The PDK used here is IHP SG13G2 with a modified .lib file: the timing, capacitance and power values were changed, while the .lef, .gds and wire RC files are unchanged. All results below are for the modified .lib, and differ from what the original PDK gives.

$ cat config.mk
export PLATFORM = ihp-sg13g2
export DESIGN_NAME = hazard_scoreboard
export DESIGN_NICKNAME = d
export VERILOG_FILES = /design/src/rtl/hazard_scoreboard_pkg.sv /design/src/rtl/hazard_scoreboard_match.sv /design/src/rtl/hazard_scoreboard.sv
export SDC_FILE = /design/constraint.sdc
export NUM_CORES = 1
export LEC_CHECK = 0
export BUFFER_PORTS_ARGS = -buffer_cell sg13g2_buf_2
export CAP_MARGIN = 20
export CORE_MARGIN = 20
export CORE_UTILIZATION = 52
export DETAILED_ROUTE_END_ITERATION = 10
export LIB_FILES = /design/modified/sg13g2_stdcell_typ_1p20V_25C.lib
export PLACE_DENSITY = 0.83
export SLEW_MARGIN = 25
export SYNTH_ARGS = -nofsm -noshare
export SYNTH_HDL_FRONTEND = slang
export SYNTH_SLANG_ARGS = --single-unit
export TNS_END_PERCENT = 30
$ cat constraint.sdc
create_clock -name clk -period 1.3 [get_ports clk]
set_clock_uncertainty 0.2 [all_clocks]
set_input_delay 0.13 -clock clk [delete_from_list [all_inputs] [get_ports clk]]
set_output_delay 0.13 -clock clk [all_outputs]
set_load 0.01 [all_outputs]
$ cat src/rtl/hazard_scoreboard_pkg.sv
// Shared constants, types and helpers for the hazard scoreboard.
// Tnew/Tuse fields are stored as raw bits and compared through $signed.
package hazard_scoreboard_pkg;

  localparam int T_SIZE    = 3;
  localparam int REG_SIZE  = 5;
  localparam int NUM_SLOTS = 3;
  localparam int SLOT_E    = 0;
  localparam int SLOT_M    = 1;
  localparam int SLOT_W    = 2;

  localparam logic [T_SIZE-1:0] TUSE_IGNORE = 3'd3;
  localparam logic [T_SIZE-1:0] TNEW_ZERO   = 3'd0;
  localparam logic [T_SIZE-1:0] TNEW_ONE    = 3'd1;

  typedef enum logic [1:0] {
    FWD_GRF = 2'd0,
    FWD_E   = 2'd1,
    FWD_M   = 2'd2,
    FWD_W   = 2'd3
  } fwd_e;

  typedef enum logic [1:0] {
    STAGE_DECODE    = 2'd0,
    STAGE_EXECUTE   = 2'd1,
    STAGE_MEMORY    = 2'd2,
    STAGE_WRITEBACK = 2'd3
  } stage_e;

  typedef struct packed {
    logic              hit;
    logic [T_SIZE-1:0] tnew;
    fwd_e              code;
  } pick_t;

  // Count one stage closer to the result; never goes below zero.
  function automatic logic [T_SIZE-1:0] sat_dec(input logic [T_SIZE-1:0] t);
    logic [T_SIZE-1:0] r;
    if ($signed(t) > $signed(TNEW_ZERO)) begin
      r = t - TNEW_ONE;
    end else begin
      r = TNEW_ZERO;
    end
    return r;
  endfunction

  // Youngest matching slot wins, even if its value is not ready yet.
  function automatic pick_t pick_slot(input logic [NUM_SLOTS-1:0] hit,
                                      input logic [NUM_SLOTS-1:0][T_SIZE-1:0] tnew);
    pick_t p;
    p.hit  = 1'b0;
    p.tnew = TNEW_ZERO;
    p.code = FWD_GRF;
    if (hit[SLOT_E]) begin
      p.hit  = 1'b1;
      p.tnew = tnew[SLOT_E];
      p.code = FWD_E;
    end else if (hit[SLOT_M]) begin
      p.hit  = 1'b1;
      p.tnew = tnew[SLOT_M];
      p.code = FWD_M;
    end else if (hit[SLOT_W]) begin
      p.hit  = 1'b1;
      p.tnew = tnew[SLOT_W];
      p.code = FWD_W;
    end else begin
      p.hit  = 1'b0;
    end
    return p;
  endfunction

endpackage

$ cat src/rtl/hazard_scoreboard_match.sv
// One operand against one in-flight slot: reports a hit and that slot's Tnew.
module hazard_match
  import hazard_scoreboard_pkg::*;
#(
  parameter int T_W   = T_SIZE,
  parameter int REG_W = REG_SIZE
) (
  input  logic [REG_W-1:0] src,
  input  logic             valid,
  input  logic             wen,
  input  logic [REG_W-1:0] wreg,
  input  logic [T_W-1:0]   tnew_in,
  output logic             hit,
  output logic [T_W-1:0]   tnew
);

  // Register $0 is hard-wired, so it never produces a hit.
  always_comb begin
    hit  = 1'b0;
    tnew = {T_W{1'b0}};
    if (valid && wen && (wreg == src) && (src != {REG_W{1'b0}})) begin
      hit  = 1'b1;
      tnew = tnew_in;
    end else begin
      hit  = 1'b0;
      tnew = {T_W{1'b0}};
    end
  end

endmodule

$ cat src/rtl/hazard_scoreboard.sv
// RAW hazard stall and forwarding selects for D and E operands of the pipeline.
// Define HAZARD_FORWARD_EN for forwarding; otherwise any pending writer stalls the reader.
module hazard_scoreboard
  import hazard_scoreboard_pkg::*;
#(
  parameter int T_W   = T_SIZE,
  parameter int REG_W = REG_SIZE
) (
  input  logic                  clk,
  input  logic                  reset,
  input  logic                  d_valid,
  input  logic [REG_W-1:0]      d_rs,
  input  logic [REG_W-1:0]      d_rt,
  input  logic signed [T_W-1:0] d_tuse_rs,
  input  logic signed [T_W-1:0] d_tuse_rt,
  input  logic                  d_wen,
  input  logic [REG_W-1:0]      d_wreg,
  input  logic signed [T_W-1:0] d_tnew,
  output logic                  stall,
  output logic [1:0]            fwd_rs_d,
  output logic [1:0]            fwd_rt_d,
  output logic [1:0]            fwd_rs_e,
  output logic [1:0]            fwd_rt_e
);

  logic [NUM_SLOTS-1:0]            valid_r;
  logic [NUM_SLOTS-1:0]            wen_r;
  logic [NUM_SLOTS-1:0][REG_W-1:0] wreg_r;
  logic [NUM_SLOTS-1:0][T_W-1:0]   tnew_r;
  logic [REG_W-1:0]                e_rs_r;
  logic [REG_W-1:0]                e_rt_r;

  logic [NUM_SLOTS-1:0]            rs_d_hit_s, rt_d_hit_s, rs_e_hit_s, rt_e_hit_s;
  logic [NUM_SLOTS-1:0][T_W-1:0]   rs_d_tnew_s, rt_d_tnew_s, rs_e_tnew_s, rt_e_tnew_s;
  pick_t                           rs_d_pick_s, rt_d_pick_s, rs_e_pick_s, rt_e_pick_s;
  logic                            haz_rs_s, haz_rt_s, stall_s;

  for (genvar i = 0; i < NUM_SLOTS; i++) begin : g_d_match
    hazard_match #(.T_W(T_W), .REG_W(REG_W)) u_rs (
      .src(d_rs), .valid(valid_r[i]), .wen(wen_r[i]), .wreg(wreg_r[i]),
      .tnew_in(tnew_r[i]), .hit(rs_d_hit_s[i]), .tnew(rs_d_tnew_s[i])
    );
    hazard_match #(.T_W(T_W), .REG_W(REG_W)) u_rt (
      .src(d_rt), .valid(valid_r[i]), .wen(wen_r[i]), .wreg(wreg_r[i]),
      .tnew_in(tnew_r[i]), .hit(rt_d_hit_s[i]), .tnew(rt_d_tnew_s[i])
    );
  end

  // The E operand can only be fed from older stages M and W.
  for (genvar i = SLOT_M; i < NUM_SLOTS; i++) begin : g_e_match
    hazard_match #(.T_W(T_W), .REG_W(REG_W)) u_rs (
      .src(e_rs_r), .valid(valid_r[i]), .wen(wen_r[i]), .wreg(wreg_r[i]),
      .tnew_in(tnew_r[i]), .hit(rs_e_hit_s[i]), .tnew(rs_e_tnew_s[i])
    );
    hazard_match #(.T_W(T_W), .REG_W(REG_W)) u_rt (
      .src(e_rt_r), .valid(valid_r[i]), .wen(wen_r[i]), .wreg(wreg_r[i]),
      .tnew_in(tnew_r[i]), .hit(rt_e_hit_s[i]), .tnew(rt_e_tnew_s[i])
    );
  end
  assign rs_e_hit_s[SLOT_E]  = 1'b0;
  assign rt_e_hit_s[SLOT_E]  = 1'b0;
  assign rs_e_tnew_s[SLOT_E] = TNEW_ZERO;
  assign rt_e_tnew_s[SLOT_E] = TNEW_ZERO;

  // Resolve the youngest matching writer for every operand.
  always_comb begin
    rs_d_pick_s = pick_slot(rs_d_hit_s, rs_d_tnew_s);
    rt_d_pick_s = pick_slot(rt_d_hit_s, rt_d_tnew_s);
    rs_e_pick_s = pick_slot(rs_e_hit_s, rs_e_tnew_s);
    rt_e_pick_s = pick_slot(rt_e_hit_s, rt_e_tnew_s);
  end

`ifdef HAZARD_FORWARD_EN
  // Stall only when the producer cannot deliver by the time the operand is used.
  always_comb begin
    haz_rs_s = 1'b0;
    haz_rt_s = 1'b0;
    fwd_rs_d = FWD_GRF;
    fwd_rt_d = FWD_GRF;
    fwd_rs_e = FWD_GRF;
    fwd_rt_e = FWD_GRF;
    if (d_valid && (d_tuse_rs != TUSE_IGNORE) && rs_d_pick_s.hit) begin
      haz_rs_s = $signed(rs_d_pick_s.tnew) > $signed(d_tuse_rs);
    end else begin
      haz_rs_s = 1'b0;
    end
    if (d_valid && (d_tuse_rt != TUSE_IGNORE) && rt_d_pick_s.hit) begin
      haz_rt_s = $signed(rt_d_pick_s.tnew) > $signed(d_tuse_rt);
    end else begin
      haz_rt_s = 1'b0;
    end
    if (d_valid && rs_d_pick_s.hit && (rs_d_pick_s.tnew == TNEW_ZERO)) begin
      fwd_rs_d = rs_d_pick_s.code;
    end else begin
      fwd_rs_d = FWD_GRF;
    end
    if (d_valid && rt_d_pick_s.hit && (rt_d_pick_s.tnew == TNEW_ZERO)) begin
      fwd_rt_d = rt_d_pick_s.code;
    end else begin
      fwd_rt_d = FWD_GRF;
    end
    if (rs_e_pick_s.hit && (rs_e_pick_s.tnew == TNEW_ZERO)) begin
      fwd_rs_e = rs_e_pick_s.code;
    end else begin
      fwd_rs_e = FWD_GRF;
    end
    if (rt_e_pick_s.hit && (rt_e_pick_s.tnew == TNEW_ZERO)) begin
      fwd_rt_e = rt_e_pick_s.code;
    end else begin
      fwd_rt_e = FWD_GRF;
    end
  end
`else
  logic unused_s;
  assign unused_s = ^{rs_d_pick_s.tnew, rs_d_pick_s.code, rt_d_pick_s.tnew, rt_d_pick_s.code,
                      rs_e_pick_s, rt_e_pick_s};

  // No bypass anywhere (GRF included), so any pending writer of a used operand stalls.
  always_comb begin
    haz_rs_s = d_valid && (d_tuse_rs != TUSE_IGNORE) && rs_d_pick_s.hit;
    haz_rt_s = d_valid && (d_tuse_rt != TUSE_IGNORE) && rt_d_pick_s.hit;
    fwd_rs_d = FWD_GRF;
    fwd_rt_d = FWD_GRF;
    fwd_rs_e = FWD_GRF;
    fwd_rt_e = FWD_GRF;
  end
`endif

  assign stall_s = haz_rs_s | haz_rt_s;
  assign stall   = stall_s;

  // Advance in-flight writers; a stalled or empty D injects a bubble into E.
  always_ff @(posedge clk) begin
    if (reset) begin
      valid_r <= {NUM_SLOTS{1'b0}};
      wen_r   <= {NUM_SLOTS{1'b0}};
      wreg_r  <= {(NUM_SLOTS*REG_W){1'b0}};
      tnew_r  <= {(NUM_SLOTS*T_W){1'b0}};
      e_rs_r  <= {REG_W{1'b0}};
      e_rt_r  <= {REG_W{1'b0}};
    end else begin
      valid_r[SLOT_W] <= valid_r[SLOT_M];
      wen_r[SLOT_W]   <= wen_r[SLOT_M];
      wreg_r[SLOT_W]  <= wreg_r[SLOT_M];
      tnew_r[SLOT_W]  <= sat_dec(tnew_r[SLOT_M]);
      valid_r[SLOT_M] <= valid_r[SLOT_E];
      wen_r[SLOT_M]   <= wen_r[SLOT_E];
      wreg_r[SLOT_M]  <= wreg_r[SLOT_E];
      tnew_r[SLOT_M]  <= sat_dec(tnew_r[SLOT_E]);
      if (!stall_s && d_valid) begin
        valid_r[SLOT_E] <= 1'b1;
        wen_r[SLOT_E]   <= d_wen && (d_wreg != {REG_W{1'b0}});
        wreg_r[SLOT_E]  <= d_wreg;
        tnew_r[SLOT_E]  <= sat_dec(d_tnew);
        e_rs_r          <= d_rs;
        e_rt_r          <= d_rt;
      end else begin
        valid_r[SLOT_E] <= 1'b0;
        wen_r[SLOT_E]   <= 1'b0;
        wreg_r[SLOT_E]  <= {REG_W{1'b0}};
        tnew_r[SLOT_E]  <= TNEW_ZERO;
        e_rs_r          <= {REG_W{1'b0}};
        e_rt_r          <= {REG_W{1'b0}};
      end
    end
  end

endmodule

$ cat ihp-sg13g2_excerpts/config.mk
# Excerpt of ihp-sg13g2/config.mk
# A value set with ?= is a default, which the design's own settings replace.
export DONT_USE_CELLS += \
sg13g2_lgcp_1 \
sg13g2_sighold \
sg13g2_slgcp_1 \
sg13g2_dfrbp_2
export MIN_ROUTING_LAYER    ?= Metal2
export MAX_ROUTING_LAYER    ?= Metal5
$ cat ihp-sg13g2_excerpts/tech.lef
# Excerpt of ihp-sg13g2/lef/sg13g2_tech.lef
LAYER Metal2
  TYPE ROUTING ;
  DIRECTION VERTICAL ;
  PITCH 0.48 ;
  WIDTH 0.20 ;
END Metal2
LAYER Metal3
  TYPE ROUTING ;
  DIRECTION HORIZONTAL ;
  PITCH 0.42 ;
  WIDTH 0.20 ;
END Metal3
LAYER Metal4
  TYPE ROUTING ;
  DIRECTION VERTICAL ;
  PITCH 0.48 ;
  WIDTH 0.20 ;
END Metal4
LAYER Metal5
  TYPE ROUTING ;
  DIRECTION HORIZONTAL ;
  PITCH 0.42 ;
  WIDTH 0.20 ;
END Metal5
# Excerpt of ihp-sg13g2/lef/sg13g2_stdcell.lef
SITE CoreSite
  CLASS CORE ;
  SIZE 0.48 BY 3.78 ;
END CoreSite
$ cat ihp-sg13g2_excerpts/setRC.tcl
# Excerpt of ihp-sg13g2/setRC.tcl
# Resistance in kohm and capacitance in pF, per um of wire. Final timing uses extracted values instead.
set_layer_rc -layer Metal2 -resistance 2.53519E-03 -capacitance 1.69121E-04
set_layer_rc -layer Metal3 -resistance 1.54329E-03 -capacitance 1.82832E-04
set_layer_rc -layer Metal4 -resistance 6.31424E-04 -capacitance 1.66454E-04
set_layer_rc -layer Metal5 -resistance 6.84051E-04 -capacitance 8.57431E-05
set_wire_rc -signal -resistance 2.07259E-03 -capacitance 1.73072E-04
set_wire_rc -clock -resistance 2.48603E-03 -capacitance 1.44812E-04
$ cat ihp-sg13g2_excerpts/modified/cells.lib
/* modified .lib: these are not the original PDK's values */
/* Excerpt of the modified library that the flow read. Cells: for some kinds of gate, the type with
   the most total area after synthesis (run 1). Some cells of the worst setup path after synthesis
   (run 1) are included. Some of that path's arcs have their delay table, with only the index points
   near the path's slews and loads. Where several tables fit an arc's edges, the slowest sets its
   delay; tables that set no delay on this path are left out. The other tables are samples, cut to
   their first index points. Everything else is left out. */
/* /design/modified/sg13g2_stdcell_typ_1p20V_25C.lib (modified) */
library (sg13g2_stdcell_typ_1p20V_25C) {
  delay_model : table_lookup;
  capacitive_load_unit (1,pf);
  leakage_power_unit : "1pW";
  time_unit : "1ns";
  voltage_unit : "1V";
  input_threshold_pct_fall : 50;
  input_threshold_pct_rise : 50;
  nom_voltage : 1.2;
  output_threshold_pct_fall : 50;
  output_threshold_pct_rise : 50;
  slew_lower_threshold_pct_fall : 20;
  slew_lower_threshold_pct_rise : 20;
  slew_upper_threshold_pct_fall : 80;
  slew_upper_threshold_pct_rise : 80;
  power_lut_template (POWER_7x7ds1) {
    variable_1 : input_transition_time;
    variable_2 : total_output_net_capacitance;
  }
  lu_table_template (TIMING_DELAY_7x7ds1) {
    variable_1 : input_net_transition;
    variable_2 : total_output_net_capacitance;
  }
  power_lut_template (passive_POWER_7x1ds1) {
    variable_1 : input_transition_time;
  }
  cell (sg13g2_a21o_2) {
    area : 14.5152;
    cell_leakage_power : 399.234;
    pin (X) {
      direction : "output";
      function : "((A1*A2)+B1)";
      timing () {
        related_pin : "A1";
        timing_sense : positive_unate;
        timing_type : combinational;
        when : "!B1";
        cell_fall (TIMING_DELAY_7x7ds1) {
          index_1 ("0.0186, 0.0966");
          index_2 ("0.001, 0.0468");
          values ( \
            "0.0789942, 0.130837", \
            "0.0998757, 0.151994" \
          );
        }
      }
    }
    pin (A1) {
      direction : "input";
      capacitance : 0.00359443;
    }
    pin (A2) {
      direction : "input";
      capacitance : 0.00358655;
    }
    pin (B1) {
      direction : "input";
      capacitance : 0.00340818;
    }
  }
  cell (sg13g2_a21oi_1) {
    area : 9.072;
    pin (Y) {
      direction : "output";
      function : "!((A1*A2)+B1)";
      timing () {
        related_pin : "A2";
        timing_sense : negative_unate;
        timing_type : combinational;
        cell_rise (TIMING_DELAY_7x7ds1) {
          index_1 ("0.0186, 0.0966, 0.174");
          index_2 ("0.001, 0.0234");
          values ( \
            "0.0373629, 0.126787", \
            "0.0565247, 0.149353", \
            "0.0680925, 0.168284" \
          );
        }
      }
    }
    pin (A1) {
      direction : "input";
      capacitance : 0.00373726;
    }
    pin (A2) {
      direction : "input";
      capacitance : 0.00378137;
    }
    pin (B1) {
      direction : "input";
      capacitance : 0.00356908;
    }
  }
  cell (sg13g2_and4_1) {
    area : 14.5152;
    cell_leakage_power : 322.047;
    pin (X) {
      direction : "output";
      function : "(A*B*C*D)";
      timing () {
        related_pin : "A";
        timing_sense : positive_unate;
        timing_type : combinational;
        cell_rise (TIMING_DELAY_7x7ds1) {
          index_1 ("0.0186, 0.0966, 0.174");
          index_2 ("0.001, 0.0234, 0.039");
          values ( \
            "0.0785103, 0.135688, 0.16713", \
            "0.0992634, 0.156915, 0.188301", \
            "0.116213, 0.174498, 0.206093" \
          );
        }
      }
    }
    pin (A) {
      direction : "input";
      capacitance : 0.00296221;
    }
    pin (B) {
      direction : "input";
      capacitance : 0.00311974;
    }
    pin (C) {
      direction : "input";
      capacitance : 0.00311399;
    }
    pin (D) {
      direction : "input";
      capacitance : 0.00312394;
    }
  }
  cell (sg13g2_buf_1) {
    area : 7.2576;
    cell_leakage_power : 276.896;
    pin (X) {
      direction : "output";
      function : "A";
      timing () {
        related_pin : "A";
        timing_sense : positive_unate;
        timing_type : combinational;
        cell_rise (TIMING_DELAY_7x7ds1) {
          index_1 ("0.0186, 0.0966, 0.174");
          index_2 ("0.001, 0.0234, 0.039");
          values ( \
            "0.0352876, 0.0818736, 0.112813", \
            "0.0589118, 0.105952, 0.136941", \
            "0.0736895, 0.121253, 0.152184" \
          );
        }
      }
    }
    pin (A) {
      direction : "input";
      capacitance : 0.00316875;
    }
  }
  cell (sg13g2_dfrbpq_1) {
    area : 48.9888;
    cell_leakage_power : 1163.98;
    pin (Q) {
      direction : "output";
      function : "IQ";
      timing () {
        related_pin : "CLK";
        timing_sense : non_unate;
        timing_type : rising_edge;
        cell_fall (TIMING_DELAY_7x7ds1) {
          index_1 ("0.0186, 0.0966");
          index_2 ("0.001, 0.0234");
          values ( \
            "0.123428, 0.167294", \
            "0.153515, 0.197482" \
          );
        }
      }
    }
    pin (CLK) {
      direction : "input";
      capacitance : 0.00387755;
      internal_power () {
        rise_power (passive_POWER_7x1ds1) {
          index_1 ("0.0186, 0.0966, 0.174");
          values ( \
            "0.0079537, 0.00767556, 0.00769457" \
          );
        }
      }
    }
    pin (D) {
      direction : "input";
      capacitance : 0.00198747;
    }
    pin (RESET_B) {
      direction : "input";
      capacitance : 0.00712132;
    }
    ff (IQ,IQN) {
      clear : "RESET_B'";
      clocked_on : "CLK";
      next_state : "D";
    }
  }
  cell (sg13g2_inv_1) {
    area : 5.4432;
    cell_leakage_power : 157.508;
    pin (Y) {
      direction : "output";
      function : "!(A)";
      timing () {
        related_pin : "A";
        timing_sense : negative_unate;
        timing_type : combinational;
        cell_rise (TIMING_DELAY_7x7ds1) {
          index_1 ("0.0186, 0.0966");
          index_2 ("0.001, 0.0234, 0.039");
          values ( \
            "0.0127501, 0.0526361, 0.0794449", \
            "0.0246967, 0.078975, 0.106852" \
          );
        }
      }
    }
    pin (A) {
      direction : "input";
      capacitance : 0.00375636;
    }
  }
  cell (sg13g2_nand3b_1) {
    area : 12.7008;
    cell_leakage_power : 260.977;
    pin (Y) {
      direction : "output";
      function : "!(!A_N*B*C)";
    }
    pin (A_N) {
      direction : "input";
      capacitance : 0.00215588;
    }
    pin (B) {
      direction : "input";
      capacitance : 0.0028839;
    }
    pin (C) {
      direction : "input";
      capacitance : 0.00290014;
    }
  }
  cell (sg13g2_nand4_1) {
    area : 10.8864;
    pin (Y) {
      direction : "output";
      function : "!(A*B*C*D)";
      timing () {
        related_pin : "C";
        timing_sense : negative_unate;
        timing_type : combinational;
        cell_fall (TIMING_DELAY_7x7ds1) {
          index_1 ("0.0186, 0.0966");
          index_2 ("0.001, 0.0234, 0.039");
          values ( \
            "0.0530571, 0.172266, 0.254346", \
            "0.0702428, 0.192358, 0.274717" \
          );
        }
      }
    }
    pin (A) {
      direction : "input";
      capacitance : 0.0027849;
    }
    pin (B) {
      direction : "input";
      capacitance : 0.00292003;
    }
    pin (C) {
      direction : "input";
      capacitance : 0.0029382;
    }
    pin (D) {
      direction : "input";
      capacitance : 0.00290936;
    }
  }
  cell (sg13g2_nor2b_1) {
    area : 9.072;
    cell_leakage_power : 169.335;
    pin (Y) {
      direction : "output";
      function : "!(A+!B_N)";
      internal_power () {
        related_pin : "B_N";
        rise_power (POWER_7x7ds1) {
          index_1 ("0.0186, 0.0966");
          index_2 ("0.001, 0.0234");
          values ( \
            "0.00397291, 0.00412521", \
            "0.0038822, 0.00407714" \
          );
        }
      }
    }
    pin (A) {
      direction : "input";
      capacitance : 0.003362;
    }
    pin (B_N) {
      direction : "input";
      capacitance : 0.00260582;
    }
  }
  cell (sg13g2_nor4_2) {
    area : 21.7728;
    pin (Y) {
      direction : "output";
      function : "!(A+B+C+D)";
      timing () {
        related_pin : "A";
        timing_sense : negative_unate;
        timing_type : combinational;
        cell_rise (TIMING_DELAY_7x7ds1) {
          index_1 ("0.0186, 0.0966");
          index_2 ("0.001, 0.0468, 0.078");
          values ( \
            "0.10342, 0.359086, 0.530559", \
            "0.127094, 0.383272, 0.555361" \
          );
        }
      }
    }
    pin (A) {
      direction : "input";
      capacitance : 0.00662271;
    }
    pin (B) {
      direction : "input";
      capacitance : 0.00657473;
    }
    pin (C) {
      direction : "input";
      capacitance : 0.00652287;
    }
    pin (D) {
      direction : "input";
      capacitance : 0.00636407;
    }
  }
  cell (sg13g2_o21ai_1) {
    area : 9.072;
    cell_leakage_power : 187.427;
    pin (Y) {
      direction : "output";
      function : "!((A1+A2)*B1)";
      timing () {
        related_pin : "A1";
        timing_sense : negative_unate;
        timing_type : combinational;
        cell_rise (TIMING_DELAY_7x7ds1) {
          index_1 ("0.0186, 0.0966");
          index_2 ("0.001, 0.0234");
          values ( \
            "0.0481259, 0.161011", \
            "0.0686508, 0.184343" \
          );
        }
      }
    }
    pin (A1) {
      direction : "input";
      capacitance : 0.00374242;
    }
    pin (A2) {
      direction : "input";
      capacitance : 0.00370807;
    }
    pin (B1) {
      direction : "input";
      capacitance : 0.00356269;
    }
  }
  cell (sg13g2_or4_1) {
    area : 14.5152;
    cell_leakage_power : 199.815;
    pin (X) {
      direction : "output";
      function : "(A+B+C+D)";
      timing () {
        related_pin : "A";
        timing_sense : positive_unate;
        timing_type : combinational;
        cell_rise (TIMING_DELAY_7x7ds1) {
          index_1 ("0.0186, 0.0966, 0.174");
          index_2 ("0.001, 0.0234, 0.039");
          values ( \
            "0.0641725, 0.130331, 0.172307", \
            "0.105098, 0.171112, 0.213102", \
            "0.133379, 0.200566, 0.242403" \
          );
        }
      }
    }
    pin (A) {
      direction : "input";
      capacitance : 0.00310542;
    }
    pin (B) {
      direction : "input";
      capacitance : 0.00299658;
    }
    pin (C) {
      direction : "input";
      capacitance : 0.00295727;
    }
    pin (D) {
      direction : "input";
      capacitance : 0.00285875;
    }
  }
  cell (sg13g2_tiehi) {
    area : 7.2576;
    cell_leakage_power : 105.68;
    pin (L_HI) {
      direction : "output";
      function : "1";
    }
  }
  cell (sg13g2_xor2_1) {
    area : 14.5152;
    cell_leakage_power : 434.32;
    pin (X) {
      direction : "output";
      function : "(A^B)";
      timing () {
        related_pin : "A";
        timing_sense : positive_unate;
        timing_type : combinational;
        when : "!B";
        cell_fall (TIMING_DELAY_7x7ds1) {
          index_1 ("0.0186, 0.0966, 0.174");
          index_2 ("0.001, 0.0234");
          values ( \
            "0.0946695, 0.161125", \
            "0.125909, 0.193459", \
            "0.146905, 0.216327" \
          );
        }
      }
      internal_power () {
        related_pin : "B";
        rise_power (POWER_7x7ds1) {
          index_1 ("0.0186, 0.0966, 0.174");
          index_2 ("0.001, 0.0234, 0.039");
          values ( \
            "0.00556616, 0.00523819, 0.00506863", \
            "0.0050203, 0.00497681, 0.00486726", \
            "0.00489838, 0.00491497, 0.00483457" \
          );
        }
      }
    }
    pin (A) {
      direction : "input";
      capacitance : 0.0064347;
    }
    pin (B) {
      direction : "input";
      capacitance : 0.00575188;
    }
  }
}
(results with the modified .lib)
# Cells and area after synthesis (run 1), for the excerpt's cell types
# synth_cell_usage
lib_cell,n,area_um2
dfrbpq_1,21,1028.8
xor2_1,28,406.4
nor2b_1,14,127.0
and4_1,5,72.6
buf_1,9,65.3
nor4_2,2,43.5
a21o_2,2,29.0
or4_1,2,29.0
a21oi_1,3,27.2
o21ai_1,3,27.2
nand3b_1,2,25.4
nand4_1,2,21.8
tiehi,1,7.3
inv_1,1,5.4
types not in the excerpt (9),20,197.7
all cells,115,2113.7

# Worst setup path after synthesis (run 1), arc by arc
# No wires, ideal clock.
# synth_launch
path_kind,reg2out
launch_clk_at_ns,0.0000
# synth_arcs
lib_cell,arc,edges,in_slew_ns,fanout,load_cap_pF,arc_delay_ns
dfrbpq_1,CLK->Q,rise->fall,0.0000,3,0.0146,0.1428
xor2_1,A->X,fall->fall,0.0428,1,0.0067,0.1213
nor4_2,A->Y,fall->rise,0.0674,1,0.0030,0.1296
nand4_1,C->Y,rise->fall,0.0859,2,0.0074,0.1027
a21o_2,A1->X,fall->fall,0.0811,6,0.0190,0.1162
a21oi_1,A2->Y,fall->rise,0.0370,1,0.0100,0.0782
# synth_capture
arrival_time_ns,0.6909
required_ns,0.9700
path_slack_ns,0.2791

(results with the modified .lib)
==> run summary, run 1 <==
======================================================================================
Top post-synthesis cells by area                                          sg13g2_dfrbpq_1 49%, sg13g2_xor2_1 19%, sg13g2_nor2b_1 6.0%, sg13g2_and4_1 3.4%, sg13g2_buf_1 3.1%
Ordered list of cells on the worst path                                   xor2_1, nor4_2, nand4_1, a21o_2, a21oi_2, buf_2
Overall Global Routing Usage                                                    0.0585
Pin count of the biggest net entering global routing                                 9
Highest attainable clock frequency                                             773 MHz
Setup TNS after final layout                                                      0 ns
Number of buffers added by the clock tree synthesis step                             5
Number of max-fanout violations in the final report                                  0
Die Span Y                                                                      104 µm
Detailed-route vias per instance                                                  5.15
Share of the synthesized area in the top cell type                               0.487
First element of the critical path                                           wreg_r[8]
Critical path buffer and inverter count                                              1
Final min period                                                               1.29 ns
Final GP Congestion                                                              0.541
Class of the tightest hold or removal check                               input pin to register
Slew at the pin closest to its max-slew limit                                 0.180 ns
Arrival time worst endpoint                                                    0.96 ns
Post-detailed-placement cell area                                          0.00249 mm²
Launching point of the worst reg2reg path                                    wreg_r[8]
Area enclosed by the die boundary                                           0.0108 mm²
Total of flip-flops plus latches after synthesis                                    21
Final clock period utilization by the worst path                                 0.995
Crit-path slowest cell                                                    sg13g2_dfrbpq_2
MaxCap Viol Count                                                                    0
Starting density of the core                                                     0.552
Number of buffers on the longest clock path                                          2
Final-report setup violation count                                                   0
Kind of launch point of the worst setup path                                  register
Yosys synthesis warning count                                                        1
Summed instance area of the synthesized netlist                            0.00211 mm²
Layout Cell Area excl Fill                                                 0.00279 mm²
Power density over cell area                                                358 mW/mm²
Setup repair after global routing missed its margin                                yes
Cell class contributing the biggest share of worst-path delay             simple AND/OR/NAND/NOR gates
Layout Nets                                                                        211
Number of optimization iterations in the first detailed-route pass                   4
IO buf count                                                                        25
CTS H-tree depth                                                                     2
Largest fanout on the critical path                                                  5
Count of mapped cells out of synthesis                                             115
Share of post-route cells with drive strength above 1                            0.234
Number of global-route vias before repair                                        1,030
Clock slew at the register clock pins of the worst setup and hold paths        0.06 ns
Via Count                                                                          948
Outcome                                                                   complete, no violations
Required arrival time at the worst endpoint                                    0.97 ns
Relative max-transition margin                                                   0.928
Number of antenna violations at the first check in global routing                    0
Worst setup EP type                                                         output pin
Die span in x                                                                   104 µm
Ports                                                                               37
Clock Latency Late Sink                                                        0.15 ns
Hold Path Origin                                                          d_tuse_rs[1]
Core Area                                                                  0.00383 mm²
Final ANT Viol Nets                                                                  0
Maximum resistive drop on vdd                                                  1330 µV
CTS tree                                                                         built
HPWL after detailed placement                                                  3310 µm
Start-to-end type of the worst setup path                                 register to output pin
CP max stage delay                                                             0.17 ns
Cell accounting for the most synthesized area                             sg13g2_dfrbpq_1
TritonCTS Sinks                                                                     21
Area growth from synthesis to layout                                             31.8%
Post-detailed-route DRC marker count                                                 0
Distinct cell type count of the synthesized netlist                                 23
Final max-slew violation count                                                       0
Starting DRC count in detailed routing                                              54
Sequential area share after synthesis                                            0.487
Library cell used as clock root buffer                                    sg13g2_buf_2
PnR Total Power                                                                 996 µW
Grt ovf                                                                              0
Wire length of the first global-routing pass                                   6640 µm
Antenna Cells                                                                        0
Tapcell Cnt                                                                          0
Mean instance size in the synthesized netlist                                 18.4 µm²
Wirelength per Cell                                                            22.6 µm
Static Leakage                                                                  162 nW
Final-report hold violation count                                                    0
Number of cell rows                                                                 16
Detailed-route wire length                                                     4150 µm
======================================================================================
## through the flow
| stage | util | setup slack, ns | hold WS (ns) | cells |
|---|---|---|---|---|
| final | 0.727 | 0.00599 | 0.0192 | 184 |
| after floorplan | - | 0.279 | -0.0242 | 142 |
| after CTS | 0.721 | 0.00679 | 0.0263 | 183 |
| after detailed placement | 0.649 | 0.0853 | 0.0201 | 160 |
| after global placement | 0.649 | 0.111 | 0.0162 | 160 |
| after global routing | 0.727 | -0.0611 | 0.0239 | 184 |
## area by class of cell
class	count	area, µm²
clock buffers	5	45.4
clock inverters	3	16.3
fillers	168	1050
inverters	1	5.44
multi-input cells	82	1040
flip-flops and latches	21	1030
tie cells	29	210
repair buffers	43	430
## power by group
| group | switching [mW] | internal [mW] | total, mW |
|---|---|---|---|
| clock | 0.171 | 0.0504 | 0.222 |
| sequential | 0.00981 | 0.642 | 0.652 |
| combinational | 0.0731 | 0.0497 | 0.123 |
## worst paths after layout
kind                      to  slack [ns]  cells past startpoint
setup reg to reg    wen_r[0]        0.05                     11
hold / removal    valid_r[0]        0.02                      5
hold reg to reg     wen_r[1]        0.03                      1
setup / recovery       stall       0.006                      6
## metal layers
layer | track usage | routed length (µm) | vias to the layer above
Metal5 | 0 | 0 | -
Metal4 | 0 | 101 | 0
Metal3 | 0.0905 | 1830 | 18
Metal2 | 0.152 | 2220 | 420
Metal1 | - | - | 510
## cells in the mapped netlist
| master | count |
|---|---|
| sg13g2_tielo | 1 |
| sg13g2_and4_1 | 5 |
| sg13g2_tiehi | 1 |
| sg13g2_nand4_1 | 2 |
| sg13g2_nand2_1 | 2 |
| sg13g2_nand3b_1 | 2 |
| sg13g2_buf_1 | 9 |
| sg13g2_xor2_1 | 28 |
| sg13g2_dfrbpq_1 | 21 |
| sg13g2_a21o_2 | 2 |
| sg13g2_nor4_2 | 2 |
| sg13g2_a21oi_1 | 3 |
| sg13g2_a22oi_1 | 2 |
| sg13g2_or4_2 | 1 |
| sg13g2_nor3_1 | 1 |
| sg13g2_xnor2_1 | 2 |
| sg13g2_or4_1 | 2 |
| sg13g2_inv_1 | 1 |
| sg13g2_nand2b_1 | 1 |
| sg13g2_nor2b_1 | 14 |
| sg13g2_nor4_1 | 5 |
| sg13g2_nor2_1 | 5 |
| sg13g2_o21ai_1 | 3 |
## registers in the layout (all words and copies together) (netlist names)
register  count
wreg_r       15
wen_r         3
valid_r       3
## cell families after synthesis
| kind of cell | Yosys count | synth area share |
|---|---|---|
| AND/OR/NAND/NOR | 42 | 0.217 |
| buffers and inverters | 10 | 0.0335 |
| flip-flops | 21 | 0.487 |
| XOR/XNOR | 30 | 0.206 |
| other | 2 | 0.00687 |
| AO/OA/AOI/OAI | 10 | 0.0498 |
## cell usage in the layout (no fill, tap or decap), drive strengths merged
master        n
nor4          7
nand4         2
o21ai         3
xnor2         2
nor2          5
and4          5
nand3b        2
or4           3
inv           4
nor2b        14
buf          40
nor3          1
nand2b        1
tiehi        21
a22oi         2
xor2         28
dlygate4sd3   8
nand2         2
dfrbpq       21
a21o          2
tielo         8
a21oi         3
## what timing repair did
action | 4_1_cts | 5_1_grt
gates cloned | 0 | 0
setup endpoints to repair | 1 | 4
endpoints found under the hold margin | 7 | 0
pin swaps | 2 | 4
hold buffers | 9 | 0
setup buffers | 6 | 2
gates resized for setup | 4 | 4
## tightest hold or removal path, delay by kind of cell
kind / cells / cell delay, ns
AOI/OAI and AO/OA: 2 / 0.10
and+or+nand+nor: 2 / 0.07
buffers and inverters: 1 / 0.04
Note: power is estimated with default switching activity, not from simulation.
==> run 2: changes to the inputs <==
CORE_UTILIZATION = 54   (was 52)
CTS_BUF_LIST = sg13g2_buf_8   (was default)
CTS_CLUSTER_DIAMETER = 60   (was default)
PLACE_DENSITY = 0.86   (was 0.83)
(results with the modified .lib)
==> run 2 against run 1 <==
Sequential power is 0.8% higher. Final cell count is 3.8% lower. Worst hold slack better by 0.0075 ns. Setup slack better by 0.040 ns. Via count is 1.9% lower. Count of clock-buffer cells in the layout stayed put. Wire length is 2.8% higher. Utilization is 6.2 points higher. Die area is 2.3% lower. Maximum frequency is 3.2% higher. Flip-flop and latch count stayed put. Critical path type unchanged. Highest routed layer unchanged.
==> run summary, run 2 (synthesized netlist as in run 1, its figures left out) <==
======================================================================================
Outcome                                                                   complete, no violations
Final GP Congestion                                                              0.537   -0.65%
Number of buffers added by the clock tree synthesis step                             5   unchanged
Crit-path slowest cell                                                    sg13g2_dfrbpq_1
Detailed-route wire length                                                     4270 µm   +2.8%
WHS Path Cells                                                                       1   -4
Largest fanout on the critical path                                                  6   +1
IO buf count                                                                        25   unchanged
Total instance count after detailed placement                                      160   unchanged
Number of global-route vias before repair                                          970   -5.8%
Arrival time worst endpoint                                                    0.92 ns   -0.04 ns
DR top layer                                                                    Metal4
CP max stage delay                                                             0.16 ns   about the same
Metal2 wire length                                                             2460 µm   +11%
Library cell used as clock root buffer                                    sg13g2_buf_8
Routed Metal4 length                                                             99 µm   -2.0%
TritonCTS Sinks                                                                     21   unchanged
Share of post-route cells with drive strength above 1                            0.215   -0.0190
MaxCap Viol Count                                                                    0   unchanged
Core Area                                                                  0.00354 mm²   -7.7%
Final min period                                                               1.25 ns   -0.0397 ns
CTS tree                                                                         built
Number of optimization iterations in the first detailed-route pass                   4   unchanged
Required arrival time at the worst endpoint                                    0.97 ns   about the same
Share of the core filled with cells                                              0.789   +0.0619
Clock slew at the register clock pins of the worst setup and hold paths        0.02 ns   -0.04 ns
PnR Total Power                                                                1.16 mW   +17%
Highest-count cells in the layout ignoring fill and taps                  28 x sg13g2_xor2_1, 25 x sg13g2_buf_2, 21 x sg13g2_dfrbpq_1, 21 x sg13g2_tiehi, 14 x sg13g2_nor2b_1
Area growth from synthesis to layout                                             32.0%
Die Span Y                                                                      103 µm   -1.1%
Start-to-end type of the worst setup path                                 register to output pin
Grt ovf                                                                              0   unchanged
Detailed-route vias per instance                                                  5.25   +2.0%
Antenna Cells                                                                        0   unchanged
Clock Latency Late Sink                                                        0.10 ns   -0.05 ns
Maximum resistive drop on vdd                                                  5410 µV   +310%
Number of logic stages on the critical path including buffering                      6   unchanged
Post-detailed-route DRC marker count                                                 0   unchanged
Setup TNS after final layout                                                      0 ns   unchanged
Final-report setup violation count                                                   0   unchanged
Tapcell Cnt                                                                          0   unchanged
Highest attainable clock frequency                                             797 MHz   +3.2%
Final-report hold violation count                                                    0   unchanged
Starting DRC count in detailed routing                                              85   +57%
Destination of the critical timing path                                          stall
Kind of launch point of the worst setup path                                  register
CTS H-tree depth                                                                     2   unchanged
Final clock period utilization by the worst path                                 0.965   -0.0305
Relative max-transition margin                                                   0.923   -0.00572
Register name with the most flops                                               wreg_r
Worst r2r path cells                                                                 6   -5
Via Count                                                                          930   -1.9%
Number of flip-flops under the largest register name                                15   unchanged
Area enclosed by the die boundary                                           0.0105 mm²   -2.3%
Wire length of the first global-routing pass                                   6550 µm   -1.3%
Static Leakage                                                                  138 nW   -15%
Pin count of the biggest net entering global routing                                 9   unchanged
Layout Nets                                                                        204   -3.3%
Launching point of the worst reg2reg path                                    wreg_r[5]
Number of cell rows                                                                 15   -1
Final ANT Viol Nets                                                                  0   unchanged
Cell class contributing the biggest share of worst-path delay             simple AND/OR/NAND/NOR gates
HPWL after detailed placement                                                  3300 µm   -0.49%
R2r setup slk                                                                  0.23 ns   +0.18 ns
Final max-slew violation count                                                       0   unchanged
Class of the tightest hold or removal check                               register to register
Ports                                                                               37   unchanged
Overall Global Routing Usage                                                    0.0594   +0.000940
Metal3 wire len                                                                1710 µm   -6.7%
Number of antenna violations at the first check in global routing                    0   unchanged
Worst setup EP type                                                         output pin
Power density over cell area                                                417 mW/mm²   +17%
First element of the critical path                                           wreg_r[7]
Wirelength per Cell                                                            24.1 µm   +6.9%
Critical path buffer and inverter count                                              1   unchanged
Starting density of the core                                                     0.597   +0.0458
Number of buffers on the longest clock path                                          2   unchanged
Registers with the most flip-flops                                        wreg_r x15, valid_r x3, wen_r x3
Reg-to-reg endpoint                                                           wen_r[0]
Die span in x                                                                   103 µm   -1.1%
Slew at the pin closest to its max-slew limit                                 0.194 ns   +0.0143 ns
Final standard cell count with taps included and fillers excluded                  177   -3.8%
Most common cell after layout, fill and taps aside                        sg13g2_xor2_1
Ordered list of cells on the worst path                                   xor2_1, nor4_2, nand4_1, a21o_2, a21oi_1, buf_2
Number of max-fanout violations in the final report                                  0   unchanged
======================================================================================
run 2: power breakdown:
group          internal, mW  switching (mW)  total (mW)
clock                 0.170           0.212       0.382
combinational        0.0497          0.0749       0.125
sequential            0.647          0.0102       0.657
run 2: how the worst min path moves through the flow:
stage / from / to
floorplan: reset / valid_r[1]
finish: valid_r[0] / valid_r[1]
detailed placement: valid_r[0] / valid_r[1]
global placement: valid_r[0] / valid_r[1]
CTS: valid_r[0] / valid_r[1]
global route: valid_r[0] / valid_r[1]
run 2: per-layer routing:
metal | up-vias | track usage
Metal1 | 498 | -
Metal4 | 0 | 0
Metal3 | 18 | 0.0876
Metal2 | 414 | 0.160
Metal5 | - | 0
run 2: stage by stage:
step	instance area [µm²]	worst slack, ns	hold slack, ns
after floorplan	2310	0.279	-0.0242
after detailed placement	2490	0.0830	0.0227
after CTS	2750	0.0231	0.0271
final	2790	0.0457	0.0267
after global placement	2490	0.116	0.0165
after global routing	2790	-0.00242	0.0352
run 2: final cells by class:
type,count,area (µm²)
multi-input cells,82,1030
flip-flops and latches,21,1030
fillers,133,748
repair buffers,36,379
tie cells,29,210
clock buffers,5,118
clock inverters,3,16.3
inverters,1,5.44
run 2: timing repair:
action / 4_1_cts / 5_1_grt
setup buffers: 0 / 1
endpoints found under the hold margin: 7 / 0
gates resized for setup: 0 / 3
hold buffers: 8 / 0
setup endpoints to repair: 0 / 1
==> run 3: changes to the inputs <==
CORE_ASPECT_RATIO = 0.8   (was default)
CORE_UTILIZATION = 23   (was 54)
PLACE_DENSITY = 0.44   (was 0.86)
(results with the modified .lib)
==> run 3 against run 2 <==
Clock power is 2% higher. Utilization is 46 points lower. Count of clock-buffer cells in the layout unchanged. Critical path depth unchanged. Non-clock buffer count up 4. Via count fell by 0.97%. First-iteration DRC count shrank 73%. Maximum frequency down 0.15%. Register-to-register slack got worse by 0.10 ns. Largest cell class is now registers.
==> run summary, run 3 (synthesized netlist as in run 1, its figures left out) <==
======================================================================================
Outcome                                                                   complete, no violations
Wirelength per Cell                                                            24.9 µm   +3.2%
R2r setup slk                                                                  0.13 ns   -0.10 ns
Register name with the most flops                                               wreg_r
CTS tree                                                                         built
Launching point of the worst reg2reg path                                    wreg_r[6]
Library cell used as clock root buffer                                    sg13g2_buf_8
Largest fanout on the critical path                                                  4   -2
Starting density of the core                                                     0.250   -0.348
Number of optimization iterations in the first detailed-route pass                   4   unchanged
Registers with the most flip-flops                                        wreg_r x15, valid_r x3, wen_r x3
Area enclosed by the die boundary                                           0.0185 mm²   +76%
Static Leakage                                                                  674 nW   +390%
Worst hold slack                                                             0.0227 ns   -0.00403 ns
Area growth from synthesis to layout                                             32.9%
Share of post-route cells with drive strength above 1                            0.221   +0.00631
Final min period                                                               1.26 ns   +0.00184 ns
Final-report hold violation count                                                    0   unchanged
HPWL after detailed placement                                                  3660 µm   +11%
Clock Latency Late Sink                                                        0.10 ns   about the same
Number of buffers on the longest clock path                                          2   unchanged
Reg-to-reg endpoint                                                          wreg_r[2]
Detailed-route vias per instance                                                  5.09   -3.2%
CTS H-tree depth                                                                     2   unchanged
Number of buffers added by the clock tree synthesis step                             5   unchanged
Pin count of the biggest net entering global routing                                 7   -2
Layout Nets                                                                        208   +2.0%
Class of the tightest hold or removal check                               register to register
MaxCap Viol Count                                                                    0   unchanged
Hold endpoint                                                                 wen_r[1]
Core Area                                                                  0.00846 mm²   +140%
Ports                                                                               37   unchanged
Overall Global Routing Usage                                                    0.0342   -0.0252
WHS Path Cells                                                                       1   unchanged
Clock slew at the register clock pins of the worst setup and hold paths        0.02 ns   about the same
Tapcell Cnt                                                                          0   unchanged
Relative max-transition margin                                                   0.931   +0.00846
Post-detailed-route DRC marker count                                                 0   unchanged
Required arrival time at the worst endpoint                                    0.97 ns   about the same
Arrival time worst endpoint                                                    0.93 ns   about the same
Worst r2r path cells                                                                 7   +1
Number of global-route vias before repair                                          968   -0.21%
Number of antenna violations at the first check in global routing                    0   unchanged
Fin worst setup slack                                                        0.0439 ns   -0.00184 ns
IO buf count                                                                        25   unchanged
Antenna Cells                                                                        0   unchanged
Final GP Congestion                                                              0.563   +4.7%
Final ANT Viol Nets                                                                  0   unchanged
Highest-count cells in the layout ignoring fill and taps                  28 x sg13g2_xor2_1, 25 x sg13g2_buf_2, 21 x sg13g2_tiehi
PnR Total Power                                                                1.17 mW   +0.10%
Total instance count after detailed placement                                      160   unchanged
Detailed-route wire length                                                     4510 µm   +5.5%
Most common cell after layout, fill and taps aside                        sg13g2_xor2_1
Grt ovf                                                                              0   unchanged
Hold Path Origin                                                              wen_r[0]
Number of flip-flops under the largest register name                                15   unchanged
Number of cell rows                                                                 21   +6
Highest attainable clock frequency                                             796 MHz   -0.15%
Slew at the pin closest to its max-slew limit                                 0.173 ns   -0.0212 ns
Setup TNS after final layout                                                      0 ns   unchanged
Final standard cell count with taps included and fillers excluded                  181   +2.3%
Kind of launch point of the worst setup path                                  register
Setup repair after global routing missed its margin                                yes
Fillcell total                                                                     574   +330%
Worst setup EP type                                                         output pin
Starting DRC count in detailed routing                                              23   -73%
Number of max-fanout violations in the final report                                  0   unchanged
Worst slack at placement                                                     0.0742 ns   -0.00877 ns
Final clock period utilization by the worst path                                 0.966   +0.00141
TritonCTS Sinks                                                                     21   unchanged
Final max-slew violation count                                                       0   unchanged
Start-to-end type of the worst setup path                                 register to output pin
Final-report setup violation count                                                   0   unchanged
Wire length of the first global-routing pass                                   6760 µm   +3.2%
Via Count                                                                          921   -0.97%
Die span in x                                                                   147 µm   +43%
Maximum resistive drop on vdd                                                  4420 µV   -18%
Die Span Y                                                                      126 µm   +23%
Power density over cell area                                                415 mW/mm²   -0.54%
======================================================================================
==> run 3: changes by cell type in the layout (fill, tap and decap cells not counted) <==
cell,before,now
sg13g2_a21oi_1,3,2
sg13g2_nor4_1,2,4
sg13g2_a21oi_2,0,1
sg13g2_dfrbpq_1,21,18
sg13g2_buf_1,3,7
sg13g2_nor4_2,5,3
sg13g2_dfrbpq_2,0,3
==> run 3: final cells by class <==
cell class	count	area [µm²]	share of cell area
flip-flops and latches	21	1030	0.368
multi-input cells	82	1020	0.362
repair buffers	40	408	0.145
tie cells	29	210	0.0749
clock buffers	5	118	0.0420
clock inverters	3	16.3	0.00581
inverters	1	5.44	0.00194
==> run 3: worst max-delay path: stages (launching register included) <==
cell	delay, ns
sg13g2_dfrbpq_2	0.15
sg13g2_xor2_1	0.12
sg13g2_nor4_2	0.16
sg13g2_nand4_1	0.14
sg13g2_a21o_2	0.14
sg13g2_a21oi_2	0.05
sg13g2_buf_2	0.06
==> run 3: timing repair <==
item | in CTS | in global routing
setup buffers | 1 | 4
endpoints found under the hold margin | 10 | 0
hold buffers | 8 | 0
resized for setup | 1 | 4
pin swaps | 1 | 8
endpoints found under the setup margin | 1 | 1
==> run 3: how the worst max path moves through the flow <==
stage	end	startpoint	cells past startpoint
4_1_cts	stall	wreg_r[7]	6
5_1_grt	stall	wreg_r[9]	6
3_5_place_dp	stall	d_rt[2]	7
6_report	stall	wreg_r[6]	6
3_3_place_gp	stall	d_rt[4]	7
2_1_floorplan	stall	wreg_r[7]	5
==> run 3: metal layers <==
metal | GRT usage | share of wire | vias to the layer above | wire length [µm]
Metal4 | 0 | 0.0071 | 0 | 32
Metal1 | - | - | 505 | -
Metal2 | 0.0762 | 0.48 | 408 | 2170
Metal3 | 0.0622 | 0.51 | 8 | 2300
Metal5 | 0 | 0 | - | 0
==> run 3: power breakdown <==
part	total [mW]	switching (mW)	internal, mW
Combinational	0.120	0.0704	0.0493
Clock	0.388	0.216	0.171
Sequential	0.658	0.0103	0.647
==> run 3: per-stage QoR <==
stage | utilization | cell area, µm²
after CTS | 0.327 | 2770
after floorplan | - | 2310
final | 0.332 | 2810
after global placement | 0.294 | 2490
after detailed placement | 0.294 | 2490
after global routing | 0.332 | 2810
